### config.mk
export PLATFORM = asap7
export DESIGN_NAME = branch_resolve_queue
export DESIGN_NICKNAME = d
export VERILOG_FILES = /design/src/rtl/brq_pkg.sv /design/src/rtl/brq_mispredict_check.sv /design/src/rtl/branch_resolve_queue.sv
export SDC_FILE = /design/constraint.sdc
export NUM_CORES = 2
export LEC_CHECK = 0
export BUFFER_PORTS_ARGS = -buffer_cell BUFx3_ASAP7_75t_R
export CORE_MARGIN = 2
export CORE_UTILIZATION = 45
export CORNER = BC
export CTS_CLUSTER_SIZE = 14
export DETAILED_ROUTE_END_ITERATION = 10
export SLEW_MARGIN = 20
export SYNTH_ARGS = -nofsm -noshare
export SYNTH_HDL_FRONTEND = slang
export SYNTH_HIERARCHICAL = 1
export SYNTH_MINIMUM_KEEP_SIZE = 0
export SYNTH_SLANG_ARGS = --single-unit
export TNS_END_PERCENT = 100
### constraint.sdc
# times in ps, capacitances in fF
create_clock -name clk_in -period 594 [get_ports clk_in]
set_clock_uncertainty 5 [all_clocks]
set_input_delay 89.1 -clock clk_in [delete_from_list [all_inputs] [get_ports clk_in]]
set_output_delay 89.1 -clock clk_in [all_outputs]
set_load 10 [all_outputs]
### src/rtl/brq_pkg.sv
// Shared types and constants for branch_resolve_queue and its mispredict checker.
package brq_pkg;

  localparam int          BRQ_DEPTH_DEFAULT = 8;
  localparam logic [31:0] PC_STEP           = 32'd4;

  typedef struct packed {
    logic        valid;
    logic        resolved;
    logic [31:0] pc;
    logic        pred_taken;
    logic [31:0] pred_target;
    logic        act_taken;
    logic [31:0] act_target;
  } brq_entry_t;

endpackage

### src/rtl/brq_mispredict_check.sv
// Compares a branch's prediction with its actual outcome and computes the
// correct next PC used when the pipeline must be redirected.
module brq_mispredict_check
  import brq_pkg::*;
(
  input  logic        i_pc_valid,
  input  logic [31:0] i_pc,
  input  logic        i_pred_taken,
  input  logic [31:0] i_pred_target,
  input  logic        i_act_taken,
  input  logic [31:0] i_act_target,
  output logic        o_mispredict,
  output logic [31:0] o_redirect_pc
);

  logic w_dir_wrong;
  logic w_target_wrong;

  always_comb begin
    w_dir_wrong    = (i_pred_taken != i_act_taken);
    // Targets only matter when both the prediction and the outcome are taken.
    w_target_wrong = i_pred_taken && i_act_taken && (i_pred_target != i_act_target);
    o_mispredict   = i_pc_valid && (w_dir_wrong || w_target_wrong);
    o_redirect_pc  = i_act_taken ? i_act_target : (i_pc + PC_STEP);
  end

endmodule

### src/rtl/branch_resolve_queue.sv
// In-order retirement queue for in-flight conditional branches; resolves out of
// order, retires one per cycle, flushes on mispredict. Optional BRQ_STATS_EN adds counters.
module branch_resolve_queue
  import brq_pkg::*;
#(
  parameter int DEPTH = BRQ_DEPTH_DEFAULT,
  parameter int TAG_W = $clog2(DEPTH)
) (
  input  logic             clk_in,
  input  logic             rst_in,
  input  logic             alloc_valid_in,
  output logic             alloc_ready_out,
  input  logic [31:0]      alloc_pc_in,
  input  logic             alloc_pred_taken_in,
  input  logic [31:0]      alloc_target_in,
  output logic [TAG_W-1:0] alloc_tag_out,
  input  logic             resolve_valid_in,
  input  logic [TAG_W-1:0] resolve_tag_in,
  input  logic             resolve_taken_in,
  input  logic [31:0]      resolve_target_in,
  output logic             update_valid_out,
  output logic [31:0]      update_pc_out,
  output logic             update_taken_out,
  output logic             flush_out,
  output logic [31:0]      redirect_pc_out,
  output logic [TAG_W:0]   count_out
`ifdef BRQ_STATS_EN
  ,
  output logic [31:0]      branch_count_out,
  output logic [31:0]      mispredict_count_out
`endif
);

  localparam logic [TAG_W:0] DEPTH_CNT = (TAG_W + 1)'(DEPTH);

  brq_entry_t       w_entries [DEPTH];
  brq_entry_t       w_head_entry;
  logic [TAG_W-1:0] r_head;
  logic [TAG_W-1:0] r_tail;
  logic [TAG_W:0]   r_count;
  logic             w_alloc;
  logic             w_resolve_hit;
  logic             w_retire;
  logic             w_mispredict;
  logic             w_flush;
  logic [31:0]      w_redirect_pc;

  logic             r_update_valid;
  logic [31:0]      r_update_pc;
  logic             r_update_taken;
  logic             r_flush;
  logic [31:0]      r_redirect_pc;

  assign w_head_entry  = w_entries[r_head];
  assign w_alloc       = alloc_valid_in && alloc_ready_out;
  assign w_resolve_hit = resolve_valid_in && w_entries[resolve_tag_in].valid
                         && !w_entries[resolve_tag_in].resolved;
  assign w_retire      = w_head_entry.valid && w_head_entry.resolved;
  assign w_flush       = w_retire && w_mispredict;

  brq_mispredict_check u_check (
    .i_pc_valid    (w_retire),
    .i_pc          (w_head_entry.pc),
    .i_pred_taken  (w_head_entry.pred_taken),
    .i_pred_target (w_head_entry.pred_target),
    .i_act_taken   (w_head_entry.act_taken),
    .i_act_target  (w_head_entry.act_target),
    .o_mispredict  (w_mispredict),
    .o_redirect_pc (w_redirect_pc)
  );

  // Per-slot storage. Alloc, resolve and retire never target the same slot in
  // one edge: alloc needs a free slot, resolve an unresolved one, retire a resolved one.
  generate
    for (genvar gi = 0; gi < DEPTH; gi++) begin : g_slot
      brq_entry_t r_entry;
      logic       w_alloc_here;
      logic       w_resolve_here;
      logic       w_retire_here;

      assign w_alloc_here   = w_alloc && (r_tail == TAG_W'(gi));
      assign w_resolve_here = w_resolve_hit && (resolve_tag_in == TAG_W'(gi));
      assign w_retire_here  = w_retire && (r_head == TAG_W'(gi));

      always_ff @(posedge clk_in) begin
        if (rst_in || w_flush) begin
          r_entry <= '0;
        end else if (w_alloc_here) begin
          r_entry.valid       <= 1'b1;
          r_entry.resolved    <= 1'b0;
          r_entry.pc          <= alloc_pc_in;
          r_entry.pred_taken  <= alloc_pred_taken_in;
          r_entry.pred_target <= alloc_target_in;
          r_entry.act_taken   <= 1'b0;
          r_entry.act_target  <= 32'd0;
        end else if (w_resolve_here) begin
          r_entry.resolved   <= 1'b1;
          r_entry.act_taken  <= resolve_taken_in;
          r_entry.act_target <= resolve_target_in;
        end else if (w_retire_here) begin
          r_entry <= '0;
        end
      end

      assign w_entries[gi] = r_entry;
    end
  endgenerate

  always_ff @(posedge clk_in) begin
    if (rst_in) begin
      r_head         <= '0;
      r_tail         <= '0;
      r_count        <= '0;
      r_update_valid <= 1'b0;
      r_update_pc    <= 32'd0;
      r_update_taken <= 1'b0;
      r_flush        <= 1'b0;
      r_redirect_pc  <= 32'd0;
    end else begin
      r_update_valid <= w_retire;
      r_flush        <= w_flush;
      if (w_retire) begin
        r_update_pc    <= w_head_entry.pc;
        r_update_taken <= w_head_entry.act_taken;
      end
      if (w_flush) begin
        r_redirect_pc <= w_redirect_pc;
        r_head        <= '0;
        r_tail        <= '0;
        r_count       <= '0;
      end else begin
        if (w_retire) r_head <= r_head + TAG_W'(1);
        if (w_alloc)  r_tail <= r_tail + TAG_W'(1);
        r_count <= r_count + (TAG_W + 1)'(w_alloc) - (TAG_W + 1)'(w_retire);
      end
    end
  end

  assign alloc_ready_out  = (r_count < DEPTH_CNT);
  assign alloc_tag_out    = r_tail;
  assign count_out        = r_count;
  assign update_valid_out = r_update_valid;
  assign update_pc_out    = r_update_pc;
  assign update_taken_out = r_update_taken;
  assign flush_out        = r_flush;
  assign redirect_pc_out  = r_redirect_pc;

`ifdef BRQ_STATS_EN
  logic [31:0] r_branch_count;
  logic [31:0] r_mispredict_count;

  always_ff @(posedge clk_in) begin
    if (rst_in) begin
      r_branch_count     <= 32'd0;
      r_mispredict_count <= 32'd0;
    end else begin
      if (w_retire) r_branch_count     <= r_branch_count + 32'd1;
      if (w_flush)  r_mispredict_count <= r_mispredict_count + 32'd1;
    end
  end

  assign branch_count_out     = r_branch_count;
  assign mispredict_count_out = r_mispredict_count;
`endif

endmodule
[Word level (Yosys, flattened, before mapping)]
Index checks and enable logic that the tools add are counted.
Operators by class
  $add $sub $neg: 5
  magnitude comparators: 3
  equality and inequality tests: 31
  muxes and demuxes: 55
  bitwise logic cells: 2
  reduce and logical (&&, ||, !) cells: 71
Operator list (count)
  100-bit 2-to-1 mux: 20
  100-bit binary-select mux with 3-bit select: 2
  65-bit 2-to-1 mux: 8
  33-bit 2-to-1 mux: 8
  3-bit equality test (second input constant): 12
  32-bit by 3-bit adder with 32-bit output (second input constant): 1
  1-bit logical AND: 32
  32-bit 2-to-1 mux: 1
  32-bit != test: 1
  2-bit nonzero test: 16
  3-bit by 2-bit equality test with 1-bit output (second input constant): 6
  2-bit OR reduction: 9
  1-bit 2-to-1 mux: 16
  2-bit != test (second input constant): 8
  2-bit AND reduction: 8
  3-bit by 1-bit equality test with 1-bit output (second input constant): 3
  3-bit zero test: 3
  4-bit greater-or-equal comparator (second input constant): 2
  3-bit inverter with 4-bit output: 2
  3-bit by 1-bit adder with 3-bit output (second input constant): 2
  4-bit by 1-bit adder with 4-bit output: 1
  4-bit less-than comparator (second input constant): 1
  4-bit by 1-bit subtractor with 4-bit output: 1
  1-bit logical OR: 2
  other kinds (2): 2
Word-level totals
  flip-flop bits (word level): 877
  output and inout bits: 75
  logic and storage cells: 231

[Logic depth before layout (Yosys ltp)]
  depth after elaboration: 11
  depth in mapped cells: 19
  mapped depth without buffers: 13

[By module]
The synthesis kept the hierarchy.
Modules (own cells, without submodules)
  branch_resolve_queue: instances 1, cells each 5040, area each 638.881 um^2, sequential area each 255.733 um^2
  brq_mispredict_check: instances 1, cells each 209, area each 22.132 um^2, sequential area each 0.000 um^2

[Least setup slack after synthesis]
OpenSTA, ideal clock, no wires.
  kind: register to register
  start point: register r_head[1]
  end point: register g_slot[0].r_entry[86] in the netlist's numbering
  setup time: 15.4 ps
  arrival time: 412.2 ps
  required time: 573.6 ps
  setup slack: 161.4 ps
  cell stages (with the launch flop): 20
  path buffers: 7
  clock period less this slack: 432.6 ps
  cells stage by stage: DFFHQNx1 BUFx6f BUFx2 BUFx2 BUFx2 AND2x2 AO21x1 OA22x2 OA211x2 NOR2x1 XOR2x2 OR4x1 OR5x1 OR3x1 OA21x2 AO21x1 BUFx3 BUFx3 BUFx3 NOR2x1
RTL lines
  start: declaration: RTL line branch_resolve_queue.sv:38  | logic [TAG_W-1:0] r_head;
  start signal: assignment: RTL line branch_resolve_queue.sv:132  | if (w_retire) r_head <= r_head + TAG_W'(1);
  end: declaration: RTL line branch_resolve_queue.sv:76  | brq_entry_t r_entry;

==> results.ini <==
[die]
initial_utilization = 0.454
die_w_um = 42.3
die-area_sq_um = 1790
die_h_um = 42.3
core_area_sq_um = 1460
ios = 180
rows = 141

[power_and_ir_drop]
leakage_nw = 475
p_sw_mw = 1.14
seq_power_share = 0.484
combPwrFrac = 0.085
ir_worst_vdd_v = 0.00462
pwr_density_cell_nw_per_um2 = 6950
p_int_mw = 3.62
finalPower_mw = 4.76
power.share.switching = 0.240
power.share.clock = 0.431

[placement]
hpwl_um = 11800
gp_congestion = 0.577
io_buffers = 179
dpl_cell_area_sq_um = 660

[yosys]
synth-adder-area-share = 0.000309
avgSynthCellArea_sq_um = 0.126
synth_cells = 5249
synth.distinct_cells = 46
yosysSeqAreaShare = 0.387
synth_comb_area_leader = compound AO/OA/AOI/OAI gates
yosys.area_share.simple = 0.225
ys_seq_elements = 877
synth_compound_area_frac = 0.274
ys_warn_count = 33
syn_nets = 5355
syn_area_sq_um = 661
synth-xor-area-share = 0.0111

[sta]
tightest_slew_ps = 270
finalSetupViolations = 0
fin_crit_ps = 566
timing.slew.headroom = 0.156
drv_slew = 0
tns_ps = 0
fin_crit_sh = 0.954
rsz0062_at_grt = false
finalHoldViolations = 0
fmax_mhz = 1770

[cells_and_area]
fin_area_sq_um = 685
diodes = 0
drive_gt1_frac = 0.350
area_growth_pct = 3.70
nets = 5226

[cts]
numCtsBuffers = 72
clk_latency_ps = 83
clock_path_buffers = 3
cts_resized = 0
ctsHtreeMaxLevel = 3
numClockSinks = 877
cts_setup_buffers = 0
clockRootBuffer = BUFx8
clk_pin_slew_ps = 11
postCtsHoldBufs = 0
cts_tree = done

[route]
via_count = 48500
wire_per_inst_um = 3.61
drtIter0Drc = 768
ant_nets = 0
dr.pass1.iters = 4
finalWirelength_um = 19900
drt-vias-per-instance = 8.81
drc = 0

[status]
status = completed

[min_path]
hold_class = input pin to flip-flop
min_delay_path_depth = 3

[worst_setup_path]
critPathMaxStageDelay_ps = 76
cpMaxStageDelayCell = DFFHQNx3
startpoint_type = flip-flop
critPathKind = flip-flop to flip-flop
end_kind = flip-flop
cp_max_fo = 38
ff2ff_path_depth = 16
arrival_ps = 629
crit_chain = INVx3 -> NAND2x2 -> BUFx6f -> OA22x2 -> OA211x2 -> NOR2x1 -> XOR2x2 -> OR4x1 -> OR5x1 -> OR3x1 -> OA21x2 -> OAI21x1 -> BUFx3 -> AND3x1 -> BUFx3 -> OA21x2
required_ps = 656

[global_routing]
grt_usage = 0.127
grt_pass1_wl_um = 27700
grt_pass1_vias = 40800
grt_max_degree = 81
grt.overflow.total = 0

[run]
maxCapViolCount = 0

## layer usage
layer / vias to the layer above / wire (um) / GRT usage
M7: - / 7 / 0.000430
M1: 17300 / - / -
M5: 6 / 527 / 0.0251
M3: 3431 / 8950 / 0.241
M4: 346 / 2610 / 0.0443
M6: 2 / 13 / 0.000707
M2: 27400 / 7770 / 0.310
## registers in the layout, indices dropped and copies added (netlist names)
register	count
update_pc_out	32
r_head	3
update_taken_out	1
update_valid_out	1
flush_out	1
alloc_tag_out	3
redirect_pc_out	32
count_out	4
g_slot.r_entry	800
## cells in the mapped netlist (all sizes together)
library cell / count / share of area
OA221: 1 / 0.00035
AOI211: 11 / 0.0029
NAND3: 1 / 0.00024
DFFHQN: 877 / 0.39
AO222: 5 / 0.0013
OA211: 140 / 0.025
FA: 1 / 0.00031
OA222: 46 / 0.012
INV: 659 / 0.044
XNOR2: 13 / 0.0032
AO32: 41 / 0.0072
NAND2: 381 / 0.050
AO21: 235 / 0.031
OAI21: 11 / 0.0019
XOR2: 32 / 0.0079
OR2: 9 / 0.0012
AND5: 7 / 0.0015
OR4: 10 / 0.0015
AND2: 662 / 0.088
OR5: 1 / 0.00018
NOR2: 262 / 0.040
AO22: 466 / 0.093
AND4: 22 / 0.0035
AO221: 23 / 0.0051
AND3: 199 / 0.027
OA21: 369 / 0.057
AOI21: 119 / 0.021
OA22: 61 / 0.013
OAI22: 13 / 0.0029
OR3: 89 / 0.012
BUF: 480 / 0.059
AOI22: 3 / 0.00066
## power groups by stage
stage	Sequential (mW)	Clock, mW	Combinational (mW)
6_report	2.31	2.05	0.406
5_1_grt	2.30	2.13	0.419
4_1_cts	2.31	2.06	0.403
3_5_place_dp	2.37	0	0.401
3_3_place_gp	2.37	0	0.401
2_1_floorplan	2.37	0	0.324
## through the flow
step | hold slack (ps) | setup WS [ps] | cells | util
global route | 21.0 | 18.7 | 5501 | 0.471
detailed placement | 38.5 | 53.3 | 5399 | 0.453
finish | 27.3 | 27.5 | 5501 | 0.471
global placement | 38.5 | 54.5 | 5398 | 0.453
CTS | 15.9 | 52.2 | 5501 | 0.471
floorplan | 37.2 | 161 | 5249 | -
## path summary, 6_finish.rpt
path,from,to,slack [ps]
max,r_head[1]$_SDFFE_PP0P_,g_slot[4].r_entry[20]$_SDFFE_PP0P_,28
min reg2reg,g_slot[5].r_entry[18]$_SDFFE_PP0P_,g_slot[5].r_entry[18]$_SDFFE_PP0P_,39
min,resolve_taken_in,g_slot[7].r_entry[32]$_SDFFE_PP0P_,27
max reg2reg,r_head[1]$_SDFFE_PP0P_,g_slot[4].r_entry[20]$_SDFFE_PP0P_,28
## final cells by class
| cell class | count | area, sq um |
|---|---|---|
| timing repair buffer | 277 | 26.6 |
| multi-input combinational | 3233 | 338 |
| clock inverter | 2 | 0.525 |
| inverter | 659 | 28.9 |
| sequential | 877 | 256 |
| fill | 7348 | 770 |
| tap | 353 | 10.3 |
| clock buffer | 100 | 25.2 |
## cells by family (layout without fill, tap and decap cells)
group	count (synthesis)	count (layout)
simple gates	1643	1643
compound gates	1544	1544
buf+inv	1139	1038
flops	877	877
xor+xnor	45	45
fa+ha+maj	1	1
## critical path: cells and delay by family (launching register included)
| kind | cells | cell delay, ps |
|---|---|---|
| compound gates | 5 | 118 |
| flops | 1 | 76 |
| buf+inv | 4 | 122 |
| simple gates | 6 | 143 |
| xor+xnor | 1 | 22 |
## placed cells by master, fill, tap and decap left out, types with 13 or more instances in the layout
cell type,netlist,final
DFFHQNx1,877,874
OR3x1,89,87
AND2x2,661,661
NAND2x1,381,378
NOR2x2,58,62
AO221x1,23,23
OA22x2,61,61
BUFx3,55,243
OA21x2,369,369
BUFx6f,24,32
NOR2x1,204,200
AO22x1,466,466
AND3x1,196,196
AND4x1,19,16
AO32x1,41,41
OAI22x1,13,13
BUFx16f,0,67
XOR2x2,25,25
OA222x2,46,46
BUFx2,391,23
AO21x1,232,229
OA211x2,140,140
XNOR2x2,13,13
INVx1,656,655
AOI21x1,119,119
Note: power is estimated with default switching activity, not from simulation.
